--- src/rtl/sd_lese_pkg.sv ---
// Shared constants for the SD word-read arbiter: FSM state encoding,
// the default transaction timeout and an index-width helper.
package sd_lese_pkg;

    localparam logic [1:0] IDLE         = 2'd0;
    localparam logic [1:0] ANFRAGE      = 2'd1;
    localparam logic [1:0] WARTE_BUSY   = 2'd2;
    localparam logic [1:0] WARTE_FERTIG = 2'd3;

    localparam int TIMEOUT_ZYKLEN_DEFAULT = 1000000;

    // Bits needed to hold a requester index; at least one bit so that a
    // single-requester build still has a legal vector.
    function automatic int idx_breite(input int n);
        return (n > 1) ? $clog2(n) : 1;
    endfunction

endpackage

--- src/rtl/sd_rr_auswahl.sv ---
// Purely combinational round-robin pick: the first requesting index
// strictly after letzter_i, wrapping from ANZAHL-1 back to 0.
module sd_rr_auswahl
    import sd_lese_pkg::*;
#(
    parameter  int ANZAHL = 2,
    localparam int IW     = idx_breite(ANZAHL)
) (
    input  logic [ANZAHL-1:0] req_i,
    input  logic [IW-1:0]     letzter_i,
    output logic [IW-1:0]     grant_o,
    output logic              any_req_o
);

    logic [2*ANZAHL-1:0] doppelt;
    logic [2*ANZAHL-1:0] rotiert;
    logic [IW:0]         schieb;

    // Rotate the request vector so bit 0 is the requester right after
    // letzter_i, then take the lowest set bit and map it back.
    always_comb begin
        int g;
        doppelt   = {req_i, req_i};
        schieb    = {1'b0, letzter_i} + (IW+1)'(1);
        rotiert   = doppelt >> schieb;
        grant_o   = '0;
        any_req_o = 1'b0;
        g         = 0;
        for (int j = ANZAHL - 1; j >= 0; j--) begin
            if (rotiert[j]) begin
                g = int'(letzter_i) + 1 + j;
                if (g >= ANZAHL) g = g - ANZAHL;
                if (g >= ANZAHL) g = g - ANZAHL;
                grant_o   = IW'(g);
                any_req_o = 1'b1;
            end
        end
    end

endmodule

--- src/rtl/sd_lese_arbiter.sv ---
// Round-robin arbiter sharing the SD-card word reader among ANZAHL
// requesters. Optional single-entry read cache: SD_LESE_CACHE_EN.
//
// Handshakes:
//   requester side - req_Lesen[i] is a level held with a stable address
//   until that requester sees req_Fertig[i] (req_Daten valid in the same
//   cycle) or req_Fehler[i]; each is a single-cycle pulse, at most one
//   bit of either vector is ever high.
//   reader side - sd_Lesen is a one-cycle strobe with sd_Adresse stable;
//   the word is taken only after sd_Busy has been seen high and then
//   sd_Busy==0 && sd_Fertig==1, because sd_Fertig may stay high from the
//   previous transfer.
module sd_lese_arbiter
    import sd_lese_pkg::*;
#(
    parameter int ANZAHL         = 2,
    parameter int TIMEOUT_ZYKLEN = TIMEOUT_ZYKLEN_DEFAULT
) (
    input  logic                 Clock,
    input  logic                 Reset,
    input  logic [ANZAHL-1:0]    req_Lesen,
    input  logic [32*ANZAHL-1:0] req_Adresse,
    output logic [31:0]          req_Daten,
    output logic [ANZAHL-1:0]    req_Fertig,
    output logic [ANZAHL-1:0]    req_Fehler,
    output logic [31:0]          sd_Adresse,
    output logic                 sd_Lesen,
    input  logic [31:0]          sd_Daten,
    input  logic                 sd_Fertig,
    input  logic                 sd_Busy,
    output logic [1:0]           dbg_zustand_o
);

    localparam int            IW        = idx_breite(ANZAHL);
    localparam int            CW        = $clog2(TIMEOUT_ZYKLEN) + 1;
    localparam logic [CW-1:0] CNT_LIMIT = CW'(TIMEOUT_ZYKLEN - 1);
    localparam logic [CW-1:0] CNT_MAX   = '1;

    logic [1:0]        zustand_q, zustand_d;
    logic [IW-1:0]     letzter_q, letzter_d;
    logic [IW-1:0]     grant_q, grant_d;
    logic [CW-1:0]     cnt_q, cnt_d, cnt_inc;
    logic [31:0]       adresse_q, adresse_d;
    logic [31:0]       daten_q, daten_d;
    logic [ANZAHL-1:0] fertig_q, fertig_d;
    logic [ANZAHL-1:0] fehler_q, fehler_d;

    logic [IW-1:0]     rr_grant;
    logic              rr_any;
    logic [31:0]       kandidat_adr;
    logic              puls_aktiv;
    logic              abschluss;
    logic              zeitueberlauf;
    logic              treffer;
    logic [31:0]       treffer_daten;

    function automatic logic [ANZAHL-1:0] onehot(input logic [IW-1:0] g);
        logic [ANZAHL-1:0] v;
        v = '0;
        for (int i = 0; i < ANZAHL; i++) begin
            if (g == IW'(i)) v[i] = 1'b1;
        end
        return v;
    endfunction

    sd_rr_auswahl #(
        .ANZAHL (ANZAHL)
    ) u_rr (
        .req_i     (req_Lesen),
        .letzter_i (letzter_q),
        .grant_o   (rr_grant),
        .any_req_o (rr_any)
    );

    // Address of the requester that would win arbitration this cycle.
    always_comb begin
        kandidat_adr = '0;
        for (int i = 0; i < ANZAHL; i++) begin
            if (rr_grant == IW'(i)) kandidat_adr = req_Adresse[32*i +: 32];
        end
    end

    // While a completion/error pulse is on the wire the requester has not
    // yet dropped its level, so arbitration waits one cycle.
    assign puls_aktiv    = (|fertig_q) | (|fehler_q);
    assign abschluss     = (zustand_q == WARTE_FERTIG) && !sd_Busy && sd_Fertig;
    assign cnt_inc       = (cnt_q == CNT_MAX) ? cnt_q : cnt_q + CW'(1);
    assign zeitueberlauf = (zustand_q != IDLE) && !abschluss && (cnt_inc >= CNT_LIMIT);

`ifdef SD_LESE_CACHE_EN
    logic [31:0] cache_adr_q;
    logic [31:0] cache_daten_q;
    logic        cache_gueltig_q;

    // Remember the last good word; a timeout or reset invalidates it.
    always_ff @(posedge Clock) begin
        if (Reset) begin
            cache_adr_q     <= '0;
            cache_daten_q   <= '0;
            cache_gueltig_q <= 1'b0;
        end else if (zeitueberlauf) begin
            cache_gueltig_q <= 1'b0;
        end else if (abschluss) begin
            cache_adr_q     <= adresse_q;
            cache_daten_q   <= sd_Daten;
            cache_gueltig_q <= 1'b1;
        end
    end

    assign treffer       = cache_gueltig_q && (cache_adr_q == kandidat_adr);
    assign treffer_daten = cache_daten_q;
`else
    assign treffer       = 1'b0;
    assign treffer_daten = '0;
`endif

    // State and datapath registers.
    always_ff @(posedge Clock) begin
        if (Reset) begin
            zustand_q <= IDLE;
            letzter_q <= IW'(ANZAHL - 1);
            grant_q   <= '0;
            cnt_q     <= '0;
            adresse_q <= '0;
            daten_q   <= '0;
            fertig_q  <= '0;
            fehler_q  <= '0;
        end else begin
            zustand_q <= zustand_d;
            letzter_q <= letzter_d;
            grant_q   <= grant_d;
            cnt_q     <= cnt_d;
            adresse_q <= adresse_d;
            daten_q   <= daten_d;
            fertig_q  <= fertig_d;
            fehler_q  <= fehler_d;
        end
    end

    // Next-state logic: grant, reader handshake sequencing and timeout.
    always_comb begin
        zustand_d = zustand_q;
        letzter_d = letzter_q;
        grant_d   = grant_q;
        cnt_d     = cnt_q;
        adresse_d = adresse_q;
        daten_d   = daten_q;
        fertig_d  = '0;
        fehler_d  = '0;

        if (zustand_q != IDLE) cnt_d = cnt_inc;

        case (zustand_q)
            IDLE: begin
                if (rr_any && !puls_aktiv) begin
                    if (treffer) begin
                        // Cache hit: answer directly, reader untouched.
                        letzter_d = rr_grant;
                        daten_d   = treffer_daten;
                        fertig_d  = onehot(rr_grant);
                    end else if (!sd_Busy) begin
                        grant_d   = rr_grant;
                        letzter_d = rr_grant;
                        adresse_d = kandidat_adr;
                        cnt_d     = '0;
                        zustand_d = ANFRAGE;
                    end
                end
            end
            ANFRAGE:      zustand_d = WARTE_BUSY;
            WARTE_BUSY:   if (sd_Busy) zustand_d = WARTE_FERTIG;
            WARTE_FERTIG: begin
                if (abschluss) begin
                    daten_d   = sd_Daten;
                    fertig_d  = onehot(grant_q);
                    zustand_d = IDLE;
                end
            end
            default:      zustand_d = IDLE;
        endcase

        if (zeitueberlauf) begin
            fehler_d  = onehot(grant_q);
            zustand_d = IDLE;
        end
    end

    // Outputs: the strobe is a pure function of state, the rest registered.
    always_comb begin
        sd_Lesen      = (zustand_q == ANFRAGE);
        sd_Adresse    = adresse_q;
        req_Daten     = daten_q;
        req_Fertig    = fertig_q;
        req_Fehler    = fehler_q;
        dbg_zustand_o = zustand_q;
    end

endmodule
--- config.mk ---
export PLATFORM = ihp-sg13g2
export DESIGN_NAME = sd_lese_arbiter
export DESIGN_NICKNAME = d
export VERILOG_FILES = /design/src/rtl/sd_lese_pkg.sv /design/src/rtl/sd_rr_auswahl.sv /design/src/rtl/sd_lese_arbiter.sv
export SDC_FILE = /design/constraint.sdc
export NUM_CORES = 1
export LEC_CHECK = 0
export BUFFER_PORTS_ARGS = -buffer_cell sg13g2_buf_4
export CORE_ASPECT_RATIO = 0.5
export CORE_MARGIN = 25
export CORE_UTILIZATION = 52
export CTS_CLUSTER_SIZE = 4
export DETAILED_ROUTE_END_ITERATION = 8
export GPL_ROUTABILITY_DRIVEN = 0
export GPL_TIMING_DRIVEN = 1
export PLACE_DENSITY = 0.82
export SLEW_MARGIN = 20
export SYNTH_ARGS = -nofsm -noshare
export SYNTH_HDL_FRONTEND = slang
export SYNTH_SLANG_ARGS = --single-unit
--- constraint.sdc ---
create_clock -name Clock -period 1.51 [get_ports Clock]
set_input_delay 0.0755 -clock Clock [delete_from_list [all_inputs] [get_ports Clock]]
set_output_delay 0.0755 -clock Clock [all_outputs]
set_load 0.02 [all_outputs]
==> results.md, run 1 <==
- Status: finished, violations left
- Failing checks: max-fanout violations, negative setup slack
- Footprint of the multi-input gates: about 3700 um2
- Maximum vdd drop: approximately 0.013 V
- GR Overflow Total: 0
- DRT antenna net count: 0
- Final Cycle Share: 102%
- Worst Setup SP: cnt_q[3]$_SDFF_PP0_
- Slowest stage cell, crit path: dfrbpq_2
- Endpoints failing hold: 0
- Die height: ~140 um
- Hold Slack: between 0.02 and 0.03 ns
- Setup_tns: -0.0505 ns
- Crit-path cells: nand3_1, buf_1, nor3_2, buf_1, buf_1, o21ai_1, a221oi_1, o21ai_1, buf_1, nor3_1
- Layout Utilization: between 80% and 90%
- Max Fclk: 649 MHz
- Vias in the first global route: around 5100
- Fill cell count: 540
- Num CTS Buffers: 17
- Worst reg2reg path startpoint: cnt_q[3]$_SDFF_PP0_
- Pwr dens: slightly below 500 nW/um2
- Most common cell after layout, fill and taps aside: buf_4
- Clk Latency, worst-skew pair: around 0.30 ns
- Initial Util: between 50% and 60%
- R2r setup slk: -0.03 ns
- Overall power: roughly 6.6 mW
- Rows: 23
- Clk_skew: slightly below 0.008 ns
- Clock Root Buffer: buf_8
- # diodes: 0
- Share of layout cells above drive strength 1: approximately a quarter
- CTS tree: built
- Residual DRC: 0
- Critical path launch point type: flop
- Hpwl dp: about 18000 um
- Sink Count: 93
- Worst endpoint data arrival time: roughly 1.7 ns
- Core area: approximately 16000 um2
- CP most frequent cell: buf_1
- Max-slew violations: 0
- Slew @ Worst Pin: roughly 0.36 ns
- Slowest stage delay, CP: roughly 0.2 ns
- First-pass GRT wire length: 36700 um
- Leak pwr: 275 nW
- Final worst slack: -0.0312 ns
- Post-Synthesis Cells: 537
- Hold WC Path Type: primary input to flop
- Avg Cell Area, Syn: 16.2 um2
- Max cap viols: 0
- Top_reg_cell synth: dfrbpq_1
- Global Route Usage Sum: 9.89%
- Vias per cell: about 5.6
- Net count, final: approximately 1000
- Largest net degree at the start of global routing: 17
- Seq. cell area: ~4600 um2
- Register area share after synthesis: about 53%
- FF+latch count, synth: 93
- Chip Width: between 200 and 250 um
- WL per Instance: 28.1 um
- WS Path Type: flop to flop
- Synth Warn #: 1
- RR Endpoint: dbg_zustand_o[0]$_SDFFE_PP0P_
- Synth-to-layout area growth: 55.3%
- Worst slew margin: 85.6%
- H-tree levels: 4
- DR pass1 iterations: 4
- Most frequent cells in the layout: 174 x buf_4, 93 x tiehi, 88 x dfrbpq_1, 86 x nor2_1, 78 x nand2_1
- Maximum clock path buffer count: 2
- Initial antenna violation count: 0
- Clk slew on worst S/H paths: about 0.030 ns
- Worst endpoint required time: 1.67 ns
- Mapped Area: 8670 um2
- Routed vias: around 5000
- Total wire length: ~25000 um
- CP endpoint: dbg_zustand_o[0]$_SDFFE_PP0P_
- Crit-path max FO: 4
- Iteration-0 DRC Markers: about 420
- Die area: between 30000 and 40000 um2
- Setup crit end kind: flop
- N_taps: 0
- Max-fanout violation count: 1
- Synth cell types: 33
- Final setup viols: 2
- Top Ports: 173
- Buffers on Ports: ~170
- Fin crit period: about 1.5 ns
- Reg2Reg Depth: 10
critical path: cells and delay by family, from the launching register on:
family / cells / cell delay [ns]
buffers and inverters: 4 / 0.41
AOI/OAI and AO/OA: 3 / 0.41
and+or+nand+nor: 3 / 0.38
DFF: 1 / 0.20
registers in the layout, indices dropped and copies added (netlist names):
signal and flops:
req_Daten 32, letzter_q 1, sd_Adresse 32, req_Fertig 2, cnt_q 21, grant_q 1
dbg_zustand_o 2, req_Fehler 2
cells in the mapped netlist (4+ instances only):
master     n  area, um2
a21o_1     4       50.8
a21oi_1   51        463
a22oi_1    8       86.8
and2_1     6       54.4
buf_1     39        283
buf_2      5       45.4
dfrbpq_1  93       4560
inv_1      7       38.1
mux2_1    32        581
nand2_1   78        566
nand2b_1   4       36.3
nand3_1   10       90.7
nand4_1   10        109
nor2_1    86        624
nor2b_1    6       54.4
nor3_1    39        354
o21ai_1   30        272
final cells by class:
class                      count  share of cell area (%)
clock buffer                  17                    5.56
clock inverter                 3                   0.121
inverter                       7                   0.283
multi-input combinational    388                    27.3
sequential                    93                    33.9
tie                           93                    5.01
timing repair buffer         294                    27.8
report_power, final:
group | total, mW | switching [mW] | internal (mW)
Sequential | 3.50 | 0.0396 | 3.46
Combinational | 0.776 | 0.370 | 0.406
Clock | 2.34 | 0.753 | 1.59
timing repair:
action / CTS / global route
hold endpoints to repair: 32 / 0
endpoints found under the setup margin: 13 / 22
hold buffers: 32 / 0
pin swaps: 2 / 7
setup buffers: 3 / 15
gates resized for setup: 0 / 11
logic make-up (layout without fill, tap and decap cells):
family	Yosys count	count (layout)	synth area share [%]
DFF	93	93	52.5
muxes	32	32	6.69
buffers and inverters	55	321	5.10
and+or+nand+nor	259	259	24.9
AOI/OAI and AO/OA	96	96	10.6
xor gates and xnor gates	1	1	0.167
other	1	93	0.0837
worst min path at each step:
stage	cells past startpoint	endpoint	slack, ns	startpoint
floorplan	2	req_Daten[0]$_SDFFE_PP0P_	0.18	sd_Daten[0]
global placement	3	req_Daten[19]$_SDFFE_PP0P_	0.25	sd_Daten[19]
detailed placement	3	req_Daten[30]$_SDFFE_PP0P_	0.25	sd_Daten[30]
CTS	3	req_Fehler[1]$_SDFF_PP0_	0.01	Reset
global route	3	req_Fertig[1]$_SDFF_PP0_	0.03	Reset
finish	3	req_Fehler[1]$_SDFF_PP0_	0.03	Reset
per-stage QoR:
step / instances / area (um2) / setup WS [ns]
2_1_floorplan: 629 / 9340 / 0.167
3_3_place_gp: 825 / 12000 / 0.100
3_5_place_dp: 825 / 12000 / -0.00117
4_1_cts: 880 / 13300 / 0.0125
5_1_grt: 895 / 13500 / -0.0952
6_report: 895 / 13500 / -0.0312
routing by layer:
metal / vias up / track usage, % / routed length (um)
Metal1: 2520 / - / -
Metal2: 2296 / 24.8 / 13300
Metal3: 161 / 15.7 / 11000
Metal4: 7 / 0.257 / 839
Metal5: - / 0 / 30
(Power assumes the default switching activity.)
==> run 2: changes to the inputs <==
--- a/config.mk
+++ b/config.mk
@@ -13,7 +13,8 @@
 export DETAILED_ROUTE_END_ITERATION = 8
 export GPL_ROUTABILITY_DRIVEN = 0
 export GPL_TIMING_DRIVEN = 1
-export PLACE_DENSITY = 0.82
+export PLACE_DENSITY = 0.86
+export REMOVE_ABC_BUFFERS = 1
 export SLEW_MARGIN = 20
 export SYNTH_ARGS = -nofsm -noshare
 export SYNTH_HDL_FRONTEND = slang
==> run 2 against run 1 <==
Net effect:
- the run ends with max-fanout violations unresolved
- cell count fell by 1.1%
- non-clock buffer count fell by 10
- wire length rose by 1.5%
- final area fell by 0.59%
- count of clock-buffer cells in the layout did not move
- clock skew fell by 0.0017 ns
- fmax rose by 3.0%
- worst setup slack improved by 0.044 ns
- critical path type unchanged
==> results.md, run 2 (synthesis gave the netlist of run 1 again) <==
- Initial Util: 54.8% (unchanged)
- Max-fanout violation count: 1 (unchanged)
- N_taps: 0 (unchanged)
- Fin crit period: 1.50 ns (-0.0444 ns)
- Maximum vdd drop: 0.00656 V (-51%)
- Buffers on Ports: 172 (unchanged)
- Vias per cell: 5.78 (+3.8%)
- Final Cycle Share: 99.1% (-2.9 points)
- Clock Root Buffer: buf_8
- Endpoints failing hold: 0 (unchanged)
- Fin cells: 885 (-1.1%)
- Rows: 23 (unchanged)
- Crit-path max FO: 4 (unchanged)
- Worst reg2reg path startpoint: cnt_q[9]$_SDFF_PP0_
- Hold path depth: 4 (+1)
- Final setup viols: 0 (-2)
- # diodes: 0 (unchanged)
- WL per Instance: 28.8 um (+2.7%)
- Setup crit end kind: flop
- Critical path launch point type: flop
- Worst Hold Path EP: sd_Adresse[19]$_SDFFE_PP0P_
- H-tree levels: 4 (unchanged)
- Hpwl dp: 18100 um (-0.71%)
- Max-slew violations: 0 (unchanged)
- DR pass1 iterations: 5 (+1)
- Worst slew margin: 79.3% (-6.3 points)
- Core area: 15800 um2 (unchanged)
- Initial antenna violation count: 0 (unchanged)
- Fill cell count: 534 (-1.1%)
- Die height: 141 um (unchanged)
- Inst Count DP: 824 (-0.12%)
- Clk slew on worst S/H paths: 0.03 ns (about the same)
- R2r setup slk: 0.01 ns (+0.04 ns)
- Share of layout cells above drive strength 1: 23.8% (-0.52 points)
- WS Path Type: flop to flop
- RR Endpoint: req_Fehler[1]$_SDFF_PP0_
- Clk_skew: 0.00617 ns (-0.00172 ns)
- Pwr dens: 498 nW/um2 (+1.4%)
- Min-delay src: req_Adresse[19]
- Clk Latency, worst-skew pair: 0.30 ns (about the same)
- Vias in the first global route: 5096 (+0.039%)
- Worst endpoint data arrival time: 1.68 ns (-0.02 ns)
- Max Fclk: 668 MHz (+3.0%)
- Net count, final: 986 (-1.0%)
- Slew @ Worst Pin: 0.520 ns (+0.159 ns)
- Largest net degree at the start of global routing: 17 (unchanged)
- Reg2Reg Depth: 8 (-2)
- Synth-to-layout area growth: 54.4%
- Routed vias: 5117 (+2.7%)
- Failing checks: max-fanout violations
- Maximum clock path buffer count: 2 (unchanged)
- Chip Width: 233 um (unchanged)
- CTS tree: built
- First-pass GRT wire length: 37400 um (+2.0%)
- Sink Count: 93 (unchanged)
- Die area: 32900 um2 (unchanged)
- Layout Utilization: 84.7% (-0.50 points)
- GR Overflow Total: 0 (unchanged)
- Iteration-0 DRC Markers: 617 (+46%)
- Leak pwr: 284 nW (+3.3%)
- Status: finished, violations left
- DRT antenna net count: 0 (unchanged)
- Most common cell after layout, fill and taps aside: buf_4
- Top Ports: 173 (unchanged)
- Max cap viols: 0 (unchanged)
- Most frequent cells in the layout: 175 x buf_4, 93 x dfrbpq_1, 93 x tiehi, 85 x nor2_1, 78 x nand2_1
- Global Route Usage Sum: 10.0% (+0.10 points)
- Residual DRC: 0 (unchanged)
- Total wire length: 25500 um (+1.5%)
- Num CTS Buffers: 17 (unchanged)
- Worst endpoint required time: 1.69 ns (+0.02 ns)
- Hold WC Path Type: primary input to flop
run 2: changes by cell type in the layout (fill, tap and decap cells not counted), sizes merged:
cell         before  now
dlygate4sd3      32   33
buf             279  268
run 2: how the worst max path moves through the flow:
stage | from | to | slack, ns | cells after the start
after floorplan | dbg_zustand_o[1]$_SDFFE_PP0P_ | grant_q$_SDFFE_PP0P_ | -0.24 | 4
after global placement | cnt_q[9]$_SDFF_PP0_ | dbg_zustand_o[0]$_SDFFE_PP0P_ | 0.08 | 7
after detailed placement | cnt_q[9]$_SDFF_PP0_ | dbg_zustand_o[0]$_SDFFE_PP0P_ | -0.02 | 7
after CTS | cnt_q[10]$_SDFF_PP0_ | dbg_zustand_o[0]$_SDFFE_PP0P_ | 0.01 | 8
after global routing | cnt_q[9]$_SDFF_PP0_ | req_Fehler[1]$_SDFF_PP0_ | -0.05 | 8
final | cnt_q[9]$_SDFF_PP0_ | req_Fehler[1]$_SDFF_PP0_ | 0.01 | 8
run 2: worst max-delay path, cell delays in order (launching register included):
cell,delay (ns)
dfrbpq_1,0.21
nand4_1,0.12
buf_2,0.12
nor4_2,0.22
xor2_1,0.20
nand4_1,0.16
o21ai_1,0.13
buf_4,0.14
and2_1,0.08
run 2: metrics by stage:
step / setup TNS, ns / cell area (um2) / hold slack (ns) / power (mW) / setup slack (ns)
after floorplan: -8.29 / 8940 / 0.128 / 3.84 / -0.243
after global placement: 0 / 12000 / 0.244 / 4.22 / 0.0823
after detailed placement: -0.0216 / 12000 / 0.247 / 4.24 / -0.0216
after CTS: 0 / 13300 / 0.0527 / 6.64 / 0.0133
after global routing: -0.309 / 13400 / 0.0506 / 6.84 / -0.0517
final: 0 / 13400 / 0.0692 / 6.67 / 0.0132
run 2: cell type report:
type | instances | area, um2 | area share (%)
clock buffers | 17 | 749 | 5.60
clock inverters | 3 | 16.3 | 0.122
inverters | 7 | 38.1 | 0.285
multi-input cells | 388 | 3670 | 27.4
flip-flops and latches | 93 | 4560 | 34.0
tie cells | 93 | 675 | 5.04
repair buffers | 284 | 3680 | 27.5
run 2: routing by layer:
layer	up-vias	wire length (um)	GRT usage (%)
Metal5	-	0	0
Metal4	0	1490	0.407
Metal3	222	8530	12.2
Metal2	2394	15500	29.7
Metal1	2501	-	-
run 2: what timing repair did:
item | CTS | global route
setup endpoints to repair | 2 | 10
pin swaps | 2 | 8
hold endpoints to repair | 34 | 0
setup buffers | 1 | 7
gates resized for setup | 1 | 3
hold buffers | 33 | 0
run 2: report_power, final:
group	internal, mW	switching (mW)
combinational	0.411	0.386
clock	1.59	0.788
sequential	3.46	0.0393
